**config.mk**
```make
export PLATFORM = asap7
export DESIGN_NAME = round_scheduler
export DESIGN_NICKNAME = d
export VERILOG_FILES = /design/src/rtl/round_scheduler.sv
export SDC_FILE = /design/constraint.sdc
export NUM_CORES = 1
export LEC_CHECK = 0
export BUFFER_PORTS_ARGS = -buffer_cell BUFx2_ASAP7_75t_R
export CORE_MARGIN = 2.5
export CORE_UTILIZATION = 41
export CORNER = TC
export CTS_BUF_LIST = BUFx8_ASAP7_75t_R
export DETAILED_ROUTE_END_ITERATION = 7
export PLACE_DENSITY = 0.74
export SLEW_MARGIN = 20
export SYNTH_ARGS = -nofsm -noshare
export SYNTH_HDL_FRONTEND = slang
export SYNTH_SLANG_ARGS = --single-unit
```
**constraint.sdc**
```tcl
# times in ps, capacitances in fF
create_clock -name clk -period 440 [get_ports clk]
set_input_delay 0 -clock clk [delete_from_list [all_inputs] [get_ports clk]]
set_output_delay 0 -clock clk [all_outputs]
set_load 2 [all_outputs]
```
**src/rtl/round_scheduler.sv**
```systemverilog
// Round scheduler for the matrix encoder: launches the step units one at a time,
// round after round, hands the shared state buffer to the active unit and aborts hung units.
module round_scheduler #(
    parameter int NUM_UNITS  = 5,
    parameter int NUM_ROUNDS = 24,
    parameter int TIMEOUT    = 256,
    parameter int SELW       = 3
) (
    input  logic                 clk,
    input  logic                 rst,
    input  logic                 start,
    input  logic [NUM_UNITS-1:0] unit_done,
    output logic [NUM_UNITS-1:0] unit_start,
    output logic [SELW-1:0]      mem_sel,
    output logic [2:0]           unit_idx,
    output logic [4:0]           round_idx,
    output logic                 busy,
    output logic                 done,
    output logic                 err
);

    localparam int              TW         = $clog2(TIMEOUT);
    localparam logic [2:0]      LAST_UNIT  = 3'(NUM_UNITS - 1);
    localparam logic [4:0]      LAST_ROUND = 5'(NUM_ROUNDS - 1);
    localparam logic [TW-1:0]   TIMER_LAST = TW'(TIMEOUT - 1);
    localparam logic [SELW-1:0] HOST_SEL   = SELW'(NUM_UNITS);

    typedef enum logic [2:0] {
        S_IDLE,
        S_LAUNCH,
        S_WAIT,
        S_NEXT,
        S_FINISH,
        S_ABORT
    } state_t;

    state_t        state_q, state_d;
    logic [2:0]    unit_q, unit_d;
    logic [4:0]    round_q, round_d;
    logic [TW-1:0] timer_q, timer_d;
    logic          err_q, err_d;

    always_comb begin
        // NOTE: every target gets a default first, so no path can infer a latch.
        state_d = state_q;
        unit_d  = unit_q;
        round_d = round_q;
        timer_d = timer_q;
        err_d   = err_q;
        case (state_q)
            S_IDLE: begin
                if (start) begin
                    state_d = S_LAUNCH;
                    unit_d  = '0;
                    round_d = '0;
                    err_d   = 1'b0;
                end
            end
            S_LAUNCH: begin
                timer_d = '0;
                state_d = S_WAIT;
            end
            S_WAIT: begin
                // Completion beats the watchdog when both happen in the same cycle.
                if (unit_done[unit_q]) begin
                    state_d = S_NEXT;
                end else if (timer_q == TIMER_LAST) begin
                    state_d = S_ABORT;
                    err_d   = 1'b1;
                end else begin
                    timer_d = timer_q + 1'b1;
                end
            end
            S_NEXT: begin
                if (unit_q != LAST_UNIT) begin
                    unit_d  = unit_q + 1'b1;
                    state_d = S_LAUNCH;
                end else begin
                    unit_d = '0;
                    if (round_q == LAST_ROUND) begin
                        state_d = S_FINISH;
                    end else begin
                        round_d = round_q + 1'b1;
                        state_d = S_LAUNCH;
                    end
                end
            end
            S_FINISH: state_d = S_IDLE;
            S_ABORT:  state_d = S_IDLE;
            default:  state_d = S_IDLE;
        endcase
    end

    // NOTE: sequential state uses non-blocking assignments only.
    always_ff @(posedge clk or posedge rst) begin
        if (rst) begin
            state_q <= S_IDLE;
            unit_q  <= '0;
            round_q <= '0;
            timer_q <= '0;
            err_q   <= 1'b0;
        end else begin
            state_q <= state_d;
            unit_q  <= unit_d;
            round_q <= round_d;
            timer_q <= timer_d;
            err_q   <= err_d;
        end
    end

    // Outputs decode from registered state only, so they follow reset immediately.
    always_comb begin
        unit_start = '0;
        mem_sel    = HOST_SEL;
        if (state_q == S_LAUNCH) begin
            unit_start = NUM_UNITS'(1) << unit_q;
        end
        if (state_q == S_LAUNCH || state_q == S_WAIT || state_q == S_NEXT) begin
            mem_sel = SELW'(unit_q);
        end
    end

    assign busy      = (state_q != S_IDLE);
    assign done      = (state_q == S_FINISH) || (state_q == S_ABORT);
    assign err       = err_q;
    assign unit_idx  = unit_q;
    assign round_idx = round_q;

endmodule

```
==> results of run 1 <==
-- per-layer routing --
layer  routed length, um  part of all wire, %  up-vias  GRT usage (%)
M7                     0                    0        -              0
M6                     0                    0        0              0
M5                    14                  3.3        0           1.45
M4                    65                   15       17           2.53
M3                   177                   42       88           5.99
M2                   167                   39      879           7.68
M1                     -                    -      628              -
-- registers in the layout (all words and copies together), names as in the netlist --
register	count
err	1
round_idx	5
timer_q	8
state_q	3
unit_idx	3
-- synthesized netlist by cell type, drive strengths merged (2+ instances only) --
master	count
BUF	4
AND2	11
OAI21	2
OA21	4
AND3	19
OR3	9
AOI21	4
DFFASRHQN	20
INV	24
OA211	5
NAND2	8
NOR2	8
AND4	4
AO21	12
AO221	5
OR4	4
NOR3	3
-- cells by family (layout without fill, tap and decap cells) --
logic type	count (synthesis)	after routing	synth area share (%)
AND/OR/NAND/NOR	69	69	31.4
AO/OA/AOI/OAI	38	38	22.2
buffers and inverters	28	56	8.75
flip-flops	20	20	36.7
other	1	20	0.212
XOR/XNOR	1	1	0.776
-- cell type report --
cell class                 instances  area [sq um]
clock buffer                       4         0.700
fill                             255          22.4
multi-input combinational        108          11.2
timing repair buffer              28          2.04
inverter                          24          1.11
tap                               50          1.46
tie                               20         0.875
sequential                        20          7.58
-- power by group through the flow --
stage                     sequential (mW)  clock [mW]  combinational (mW)
after floorplan                    0.0719           0               0.150
after global placement             0.0798           0               0.161
after detailed placement           0.0799           0               0.161
after CTS                          0.0791      0.0487               0.162
after global routing               0.0807      0.0509               0.170
final                              0.0792      0.0482               0.161
-- per-stage QoR --
stage / setup WS [ps] / cell area [sq um] / power (mW)
after global routing: 136 / 25.0 / 0.302
after global placement: 145 / 24.1 / 0.240
after CTS: 142 / 25.0 / 0.290
after floorplan: 171 / 21.5 / 0.222
final: 142 / 25.0 / 0.288
after detailed placement: 143 / 24.1 / 0.241
-- what timing repair did --
item,4_1_cts,5_1_grt
setup endpoints to repair,0,0
endpoints found under the hold margin,24,0
hold buffers,2,0
setup buffers,0,0
-- worst max-delay path: stages, from the launching register on --
cell and delay (ps):
DFFASRHQNx1_ASAP7_75t_R 95, AND2x2_ASAP7_75t_R 40, AO21x2_ASAP7_75t_R 28, AO221x1_ASAP7_75t_R 49, OR3x1_ASAP7_75t_R 41, OA211x2_ASAP7_75t_R 39
-- how the worst max path moves through the flow --
stage	start	endpoint	slack (ps)
2_1_floorplan	unit_idx[1]$_DFFE_PP0P_	state_q[0]$_DFFE_PP0P_	171
3_3_place_gp	unit_idx[1]$_DFFE_PP0P_	state_q[0]$_DFFE_PP0P_	145
3_5_place_dp	unit_idx[1]$_DFFE_PP0P_	state_q[0]$_DFFE_PP0P_	143
4_1_cts	unit_idx[1]$_DFFE_PP0P_	state_q[0]$_DFFE_PP0P_	142
5_1_grt	unit_idx[1]$_DFFE_PP0P_	state_q[0]$_DFFE_PP0P_	136
6_report	unit_idx[1]$_DFFE_PP0P_	state_q[0]$_DFFE_PP0P_	142
-- layout by cell type (no fill, tap or decap), types with 2 or more instances in the layout --
cell type / n
BUFx2_ASAP7_75t_R: 28
INVx1_ASAP7_75t_R: 21
DFFASRHQNx1_ASAP7_75t_R: 20
TIEHIx1_ASAP7_75t_R: 20
AND3x1_ASAP7_75t_R: 19
AO21x1_ASAP7_75t_R: 10
AND2x2_ASAP7_75t_R: 10
OR3x1_ASAP7_75t_R: 9
NAND2x1_ASAP7_75t_R: 8
NOR2x1_ASAP7_75t_R: 8
AO221x1_ASAP7_75t_R: 5
OA211x2_ASAP7_75t_R: 5
OA21x2_ASAP7_75t_R: 4
AND4x1_ASAP7_75t_R: 4
OR4x1_ASAP7_75t_R: 4
AOI21x1_ASAP7_75t_R: 4
BUFx8_ASAP7_75t_R: 4
NOR3x1_ASAP7_75t_R: 3
AO21x2_ASAP7_75t_R: 2
INVx2_ASAP7_75t_R: 2
OAI21x1_ASAP7_75t_R: 2
==> flow_results.org, run 1 <==
** Outcome
- The flow ran to the end, and the final reports show no timing, DRC or antenna violations.

** Finish
- The number of antenna diodes in the final layout is 0.
- From synthesis to final layout, the design area changed by 21.0%.
- Final net count :: 213
- The post-route netlist has 30.4% of its cells at a drive strength greater than 1.
- Excluding fillers, the count of instances in the completed layout stands at 254.
- Fraction of the core area covered by cells at the end of the flow :: around 53%

** Timing
- Hold timing on the final database bottoms out at a slack of 7.92 ps.
- The worst path uses 67.8% of the clock period.
- The final number of hold-violating endpoints is 0.
- Setup repair after global routing left no endpoint under its margin.
- Achievable clock frequency :: 3350 MHz
- For the final database, setup skew stands at 1.87 ps.
- For the pin with the worst max-slew slack, the measured transition is roughly 170 ps.
- Setup violations remaining at the end of the flow were counted as 0.
- The final number of max-transition violations was 0.
- Aggregate negative setup slack :: 0 ps
- Period minus WS final :: 298 ps
- Normalized max-slew margin :: a little under half

** Detailed routing
- The first detailed-routing pass took 3 iterations.
- Number of DRC violations after detailed routing :: 0
- Number of DRC markers in iteration 0 :: between 40 and 50
- Dividing the detail-routed wire length by the instance count gives 1.67 um.
- The final layout contains routed wiring with a total length of 423 um.
- The routed layout has 1612 vias.
- Residual antenna-violating net count after detailed routing :: 0
- Using the TritonRoute via totals, the vias-per-cell ratio works out to approximately 6.3.

** Place
- RePlAce Congestion :: 0.497
- The count of buffers added on input and output ports is 26.
- Total instance count after detailed placement :: 248
- HPWL after detailed placement :: 335 um

** Min path
- The worst hold path terminates at err$_DFFE_PP0P_.
- Along the worst hold path, the cell count comes to 4.
- Worst min-delay path class :: input port to register
- The worst hold path begins at start.

** Clock tree
- The root buffer cell chosen for the clock tree is BUFx8_ASAP7_75t_R.
- Cts repair resizes :: 0
- CTS tree :: built
- Worst-path clk slew :: 15 ps
- Clock tree synthesis inserted a total of 3 buffers.
- For the worst-skew pair, the clock arrives at the later sink with an insertion delay of 45 ps.
- Maximum level of the CTS H-tree :: 1
- For this design, the sink count on the clock tree is 20.
- No sink is reached through more buffers than the 2 on the longest clock path.

** Power
- The internal portion of the total power is approximately 160 uW.
- The analysis attributes to cell leakage a power of 17.8 nW.
- Worst VDD drop :: roughly 2.7 mV
- Of the total power, combinational logic draws between 50% and 60%.
- In this run, the clock network consumes 16.7% of the power.
- Sequential Power Share :: 27.4%
- Fraction of power spent switching nets :: 45.7%
- For this design the total switching power over the nets is 132 uW.
- Dividing total power by cell area gives a power density of 11500 nW/um^2.

** GRT
- Total gr overflow :: 0
- The first global-routing pass estimated 693 um of wire.
- Maximum number of pins on one net before global-route repair :: 21
- The via count of the first global-routing pass is 1415.
- Global routing consumed, over all layers together, approximately 3.6% of the routing resources.

** Setup path
- The worst setup path is captured at a register.
- The critical path is of the register to register type.
- The worst register-to-register path begins at unit_idx[1]$_DFFE_PP0P_.
- For flop-to-flop paths, the worst setup slack is 142 ps.
- Required arrival time at the worst endpoint :: approximately 480 ps
- The worst register-to-register path has a depth of 5.
- Critical Path Fanout Max :: 10
- STA classifies the critical path startpoint as a register.
- Critical path data arrival time :: 339 ps
- Worst r2r dst :: state_q[0]$_DFFE_PP0P_

** Floorplanning
- After floorplanning, the core was sized to cover about 47 sq um.
- I/O pins :: 27
- Floorplan die width :: 12.1 um
- Die boundary height :: approximately 12 um
- The floorplan has 25 rows.
- Die Area :: 146 sq um
- Effective utilization at floorplan :: ~44%

** Flow run
- Max-capacitance violation count :: 0

** Synthesis
- Post-synthesis cell type count :: 33
- The mapped netlist covers 20.7 sq um.
- Number of flip-flops and latches in the synthesized netlist :: 20
- For this run, the number of Yosys warnings is 1.
- The largest total area in the synthesized netlist belongs to DFFASRHQNx1_ASAP7_75t_R.
- Ranking of synthesized cells by area :: DFFASRHQNx1_ASAP7_75t_R 37%, AND3x1_ASAP7_75t_R 8.0%, INVx1_ASAP7_75t_R 4.4%
- Syn_area_per_cell :: approximately 0.13 sq um
- Synth async-reset ratio :: 100%
- Cell count after synthesis :: 157
- Post-synth top flop :: DFFASRHQNx1_ASAP7_75t_R
- Summing the sequential cell areas from Yosys gives a little under two fifths of the chip area.
- In this run the biggest area consumer among cell types represents 36.7% of the synthesized area.
Note: power is estimated with default switching activity, not from simulation.
==> run 2: changes to the inputs <==
--- a/config.mk
+++ b/config.mk
@@ -11,7 +11,7 @@
 export CORNER = TC
 export CTS_BUF_LIST = BUFx8_ASAP7_75t_R
 export DETAILED_ROUTE_END_ITERATION = 7
-export PLACE_DENSITY = 0.74
+export PLACE_DENSITY = 0.76
 export SLEW_MARGIN = 20
 export SYNTH_ARGS = -nofsm -noshare
 export SYNTH_HDL_FRONTEND = slang
==> constraint.sdc (replaced) <==
# times in ps, capacitances in fF
create_clock -name clk -period 240 [get_ports clk]
set_input_delay 0 -clock clk [delete_from_list [all_inputs] [get_ports clk]]
set_output_delay 0 -clock clk [all_outputs]
set_load 2 [all_outputs]
==> flow_results.org, run 2 (same netlist as run 1, synthesis figures left out) <==
** Detailed routing
- Post-DR wirelength/cell :: 1.62 um
- Total length of routed M4 wires :: 59 um
- Number of search-and-repair iterations in the first detailed-routing pass :: 2
- Detailed-route vias per instance :: 5.95
- M3 wire length :: 229 um
- After detailed routing, the number of remaining DRC violations is 0.
- Summed over all layers, the routed wires come to 482 um.
- The routed layout has 1773 vias.
- Residual antenna-violating net count after detailed routing :: 0
- In this run, the number of DRC markers left after iteration 0 of detailed routing was 18.
- Detailed-routing wirelength on M2 :: 177 um

** Timing
- Number of hold violations in the final report :: 0
- Period minus WS final :: 264 ps
- The final number of max-transition violations came to 0.
- Normalized max-slew margin :: a little under half
- Least setup slack across all paths after layout :: -24.4 ps
- The worst path uses 110% of the clock period.
- Measured slew at the worst slew-check pin :: 176 ps
- After routing, the total negative slack on setup checks comes to -222 ps.
- Setup repair after global routing missed its margin :: yes
- Worst clock skew :: about 1.7 ps
- Setup violations remaining at the end of the flow were counted as 16.
- Achievable clock frequency :: 3780 MHz

** Clock tree
- Clock tree synthesis selected as its root buffer the cell BUFx8_ASAP7_75t_R.
- CTS tree :: built
- Worst-case clock buffer depth :: 2
- Counting every sink on the clock net gives 20.
- CTS built an H-tree with a depth of 1.
- Clock-pin slew was measured on the worst setup and hold paths at 16 ps.
- Cts bufs inserted :: 3
- Clock latency on the worst-skew pair, taken at its later pin, is around 45 ps.

** Setup path
- Along the worst path, the maximum fanout reaches 6.
- Maximum cell stage delay along the critical path :: ~67 ps
- At the worst endpoint, the arrival time is around 300 ps.
- Walking the worst path, the cells encountered are BUFx6f -> AND2x4 -> AO21x2 -> AO221x2 -> OR3x1 -> OA211x2.
- Together, buffers and inverters on the worst path number 1.
- STA classifies the critical path endpoint as a register.
- The worst register-to-register path begins at unit_idx[1]$_DFFE_PP0P_.
- Required arrival time at the worst endpoint :: 281 ps
- Slowest cell on the critical path :: DFFASRHQNx1_ASAP7_75t_R
- Sort of element at the start of the critical path :: register
- The critical path starts at unit_idx[1]$_DFFE_PP0P_.
- Family with the most delay on the worst path :: compound AO/OA/AOI/OAI gates
- The setup path with the least slack is of type register to register.

** Floorplanning
- Die boundary height :: 12.1 um
- The region available for standard cell placement spans between 40 and 50 sq um.
- In this run the core area contains 25 standard-cell rows.
- I/O pins :: 27
- Effective utilization at floorplan :: roughly 44%
- The die covers 146 sq um.
- Measured along the x axis, the die boundary spans approximately 12 um.

** GRT
- Entering global routing, the biggest net connects 21 pins.
- M3 track utilization from global routing :: 8.05%
- Global routing consumed, over all layers together, 4.03% of the routing resources.
- M4 global-route usage :: 2.45%
- M2 usage in global routing :: 7.55%
- In this run the most used layer during global routing was M3.
- Total gr overflow :: 0
- The first global-routing pass estimated 783 um of wire.
- Number of global-route vias before repair :: 1710

** Power
- PwrDens :: between 20000 and 25000 nW/um^2
- VDD sags by at most 5.08 mV.
- Power comes to 656 uW.
- Leak Pwr :: 25.4 nW

** Place
- Timing analysis after detailed placement gives a worst setup slack of -27.6 ps.
- Port bufs :: 26
- The number of placed instances, taps included, is 286.
- In this run the cell area measured after placement is ~28 sq um.
- HPWL after detailed placement :: between 300 and 400 um
- RePlAce Congestion :: 0.515

** Flow run
- Max-capacitance violation count :: 0

** Finish
- Fraction of layout instances using a drive strength above 1 :: 45.2%
- Post-route cell area :: 29.3 sq um
- Layout Area Growth over Synthesis :: 42.0%
- The register with the most flip-flops in the layout has 8 of them.
- Counting the fill cells in the layout gives 231.
- Commonest non-fill, non-tap cells in the layout :: 43 x BUFx3_ASAP7_75t_R, 26 x BUFx2_ASAP7_75t_R, 21 x INVx1_ASAP7_75t_R, 20 x DFFASRHQNx1_ASAP7_75t_R, 20 x TIEHIx1_ASAP7_75t_R
- Diode count :: 0
- Leaving out fill and tap cells, the most frequent cell in the layout is BUFx3_ASAP7_75t_R.
- More flip-flops sit in one register than any other, and that register is timer_q.
- After the last flow step, the layout net total stands at 257.
- Number of standard cells in the layout, taps in and fillers out :: 298

** Outcome
- The run finished, with violations left.
- The final reports fail on setup timing.

** Min path
- The startpoint identified for the worst hold timing path is start.
- Worst min-delay path class :: input port to register
## run 2: cell types whose count changed in the layout (fill, tap and decap cells not counted), sizes merged
cell  previous run  this run
BUF             32        75
INV             24        25
## run 2: metal layers
| layer | part of all wire, % | vias up |
|---|---|---|
| M1 | - | 716 |
| M2 | 37 | 974 |
| M3 | 48 | 71 |
| M4 | 12 | 12 |
| M5 | 3.1 | 0 |
| M6 | 0 | 0 |
| M7 | 0 | - |
## run 2: final cells by class
class / count / area (sq um) / share of cell area, %
multi-input cells: 108 / 11.6 / 39.6
flip-flops and latches: 20 / 7.58 / 25.8
repair buffers: 72 / 6.09 / 20.8
well taps: 50 / 1.46 / 4.97
inverters: 24 / 1.11 / 3.78
tie cells: 20 / 0.875 / 2.98
clock buffers: 3 / 0.525 / 1.79
clock inverters: 1 / 0.0729 / 0.249
## run 2: worst min-delay path, cell delays in order
cell and delay [ps]:
BUFx2_ASAP7_75t_R 14, BUFx2_ASAP7_75t_R 19, NAND2x1_ASAP7_75t_R 14, AND3x1_ASAP7_75t_R 18
## run 2: what timing repair did
action                     in CTS  in global routing
hold buffers                    2                  0
setup buffers                   4                  3
setup endpoints to repair      19                 19
pin swaps                       7                 19
resized for setup               4                  6
hold endpoints to repair       22                  0
## run 2: through the flow
stage / hold slack [ps] / utilization (%)
after floorplan: 17.6 / -
after global placement: 39.5 / 58.6
after detailed placement: 39.8 / 58.6
after CTS: 4.45 / 60.9
after global routing: 6.45 / 61.9
final: 5.37 / 61.9
## run 2: power by group
group | switching [mW] | total, mW | internal, mW | leakage [nW]
combinational | 0.222 | 0.455 | 0.233 | 21.6
clock | 0.0347 | 0.0790 | 0.0443 | 0.793
sequential | 0.0200 | 0.122 | 0.102 | 2.97
## run 2: worst paths after layout
check | to | slack, ps | depth (start not counted)
worst max-delay path | state_q[0]$_DFFE_PP0P_ | -24 | 6
worst min-delay path | round_idx[1]$_DFFE_PP0P_ | 5 | 4
worst max register to register | state_q[0]$_DFFE_PP0P_ | -24 | 6
worst min register to register | err$_DFFE_PP0P_ | 60 | 1
max in group asynchronous | unit_idx[1]$_DFFE_PP0P_ | 196 | 3
min in group asynchronous | timer_q[1]$_DFFE_PP0P_ | 11 | 3
==> run 3: changes to the inputs <==
--- a/config.mk
+++ b/config.mk
@@ -6,7 +6,7 @@
 export NUM_CORES = 1
 export LEC_CHECK = 0
 export BUFFER_PORTS_ARGS = -buffer_cell BUFx2_ASAP7_75t_R
-export CORE_MARGIN = 2.5
+export CORE_MARGIN = 2
 export CORE_UTILIZATION = 41
 export CORNER = TC
 export CTS_BUF_LIST = BUFx8_ASAP7_75t_R
==> flow_results.org, run 3 (same netlist as run 1, synthesis figures left out) <==
** Outcome
- Violations in the final reports :: setup timing
- The run finished, with violations left.

** Floorplanning
- The die is around 11 um tall.
- Die Area :: 123 sq um
- 27 I/O pins were placed.
- After floorplanning, the core was divided into 25 placement rows.
- In this run the horizontal extent of the chip is 11.1 um.
- Total core area :: 47.4 sq um
- Effective utilization at floorplan :: 43.6%

** Finish
- Once layout is complete, the utilization of the core stands at 63.0%.
- The top cell types in the final layout, fill and taps aside, are 48 x BUFx3_ASAP7_75t_R, 21 x INVx1_ASAP7_75t_R, 20 x DFFASRHQNx1_ASAP7_75t_R, 20 x TIEHIx1_ASAP7_75t_R, 20 x BUFx2_ASAP7_75t_R.
- The register with the most flip-flops in the layout has 8 of them.
- Number of standard cells in the layout, taps in and fillers out :: 300
- Post-route cell area :: a little under 30 sq um
- Most common library cell in the layout ignoring fill and taps :: BUFx3_ASAP7_75t_R
- Layout Area Growth over Synthesis :: 44.4%
- The net count of the finished layout is 259.
- The register with the most flip-flops in the final layout is timer_q.
- The repair_antennas step left the layout with diodes totalling 0.
- Cells with a size suffix above 1 make up between 40% and 50% of the layout.

** Detailed routing
- After detailed routing, the M4 layer carries 52 um of wire.
- In the routed design, unresolved DRC markers number 0.
- Vias :: 1882
- Post-DR wirelength/cell :: 1.62 um
- Number of search-and-repair iterations in the first detailed-routing pass :: 3
- Number of DRC markers in iteration 0 :: 21
- Once detail routing completed, the nets flagged for antenna violations numbered 0.
- The detailed router put a total of 175 um of wire on M2.
- The routed design uses 248 um of M3 wire.
- Detailed-route wire length :: a little under 500 um
- After detailed routing, the number of vias per cell comes to 6.27.

** GRT
- Overall routing resource usage :: 4.89%
- The first global-routing pass estimated 798 um of wire.
- Maximum number of pins on one net before global-route repair :: 21
- Number of global-route vias before repair :: 1715
- Total gr overflow :: 0

** Timing
- Period minus WS final :: 262 ps
- Normalized max-slew margin :: around 44%
- The final number of max-transition violations was 0.
- Setup violations remaining at the end of the flow were counted as 23.
- Setup repair after global routing could not meet its margin everywhere.
- Number of hold violations in the final report :: 0
- Worst hold margin :: 5.19 ps
- In the final timing run, aggregate negative setup slack is -269 ps.
- Achievable clock frequency :: 3820 MHz
- Across the routed clock network, the largest skew measured is 2.58 ps.
- After layout, the worst path uses 109% of the clock period.
- Measured slew at the worst slew-check pin :: 179 ps
- Setup slack on the critical path of the routed design comes to -21.9 ps.

** Clock tree
- The clock passes through at most 2 buffers.
- TritonCTS built the clock tree.
- After clock tree synthesis, the clock-pin slew on the worst setup and hold paths is 17 ps.
- Clock Sinks :: 20
- For the worst-skew pair, the clock arrives at the later sink with an insertion delay of 46 ps.
- Root Buffer Master :: BUFx8_ASAP7_75t_R
- Maximum level of the CTS H-tree :: 1
- Buffers inserted during clock tree synthesis total 3.

** Place
- The congestion estimate from routability-driven global placement came to around 0.52.
- During placement, the flow inserted port buffers numbering 26.
- Setup slack after placement :: -27.5 ps
- Total instance count after detailed placement :: 286
- Placed inst area :: 27.8 sq um
- HPWL after detailed placement :: 368 um

** Power
- Summing internal, switching and leakage power gives between 600 and 700 uW.
- Worst VDD drop :: roughly 5.2 mV
- PwrDens :: 22600 nW/um^2
- For this design the static power due to leakage is roughly 27 nW.

** Setup path
- Critical path data arrival time :: 303 ps
- Worst r2r dst :: state_q[0]$_DFFE_PP0P_
- R2R cell count :: 6
- The slowest stage of the critical path belongs to the cell DFFASRHQNx1_ASAP7_75t_R.
- Across all register-to-register paths, the minimum setup slack is -22 ps.
- Maximum cell stage delay along the critical path :: around 67 ps
- Cell-by-cell listing of the critical path :: BUFx6f -> AND2x4 -> AO21x2 -> AO221x2 -> OR3x1 -> OA211x2
- Data on the critical path is required at its endpoint by 281 ps.
- The most critical setup path has its endpoint at state_q[0]$_DFFE_PP0P_.
- STA classifies the critical path endpoint as a register.
- Critical Path Fanout Max :: 6
- Critical Path Source :: unit_idx[1]$_DFFE_PP0P_
- STA classifies the critical path startpoint as a register.
- By startpoint and endpoint, the worst setup path is classified as register to register.
- The startpoint identified for the worst register-to-register timing path is unit_idx[1]$_DFFE_PP0P_.

** Min path
- The worst hold path belongs to the class input port to register.

** Flow run
- Max-capacitance violation count :: 0
run 3: metal layers:
layer	GRT usage, %	vias up	share of wire [%]
M7	0	-	0
M4	2.02	12	11
M5	1.48	0	1.9
M2	10.1	1054	36
M1	-	720	-
M3	10.1	96	51
M6	0	0	0
run 3: timing repair:
| action | CTS | global route |
|---|---|---|
| pin swaps | 17 | 10 |
| hold buffers | 2 | 0 |
| setup endpoints to repair | 20 | 25 |
| setup buffers | 8 | 0 |
| endpoints found under the hold margin | 22 | 0 |
| gates resized for setup | 13 | 5 |
run 3: worst min-delay path by stage:
stage / from / endpoint / slack, ps / cells after the start
after global routing: start / round_idx[1]$_DFFE_PP0P_ / 8 / 4
after CTS: start / round_idx[1]$_DFFE_PP0P_ / 5 / 4
after global placement: start / round_idx[1]$_DFFE_PP0P_ / 39 / 3
after floorplan: start / err$_DFFE_PP0P_ / 18 / 2
final: start / round_idx[1]$_DFFE_PP0P_ / 5 / 4
after detailed placement: start / round_idx[1]$_DFFE_PP0P_ / 39 / 3
run 3: critical path: cells and delay by family, from the launching register on:
kind,cells,cell delay (ps)
and+or+nand+nor,2,54
buffers and inverters,1,27
AOI/OAI and AO/OA,3,107
DFF,1,67
run 3: power by group:
part           switching, mW  internal (mW)
Clock                 0.0353         0.0443
Combinational          0.226          0.248
Sequential            0.0200          0.102
Total                  0.281          0.395
run 3: cell type report:
type                            count  area, sq um
Clock buffer                        3        0.525
Inverter                           24         1.11
Multi-Input combinational cell    108         11.7
Tie cell                           20        0.875
Timing Repair Buffer               74         6.53
Clock inverter                      1       0.0729
Sequential cell                    20         7.58
Fill cell                         262         17.6
Tap cell                           50         1.46
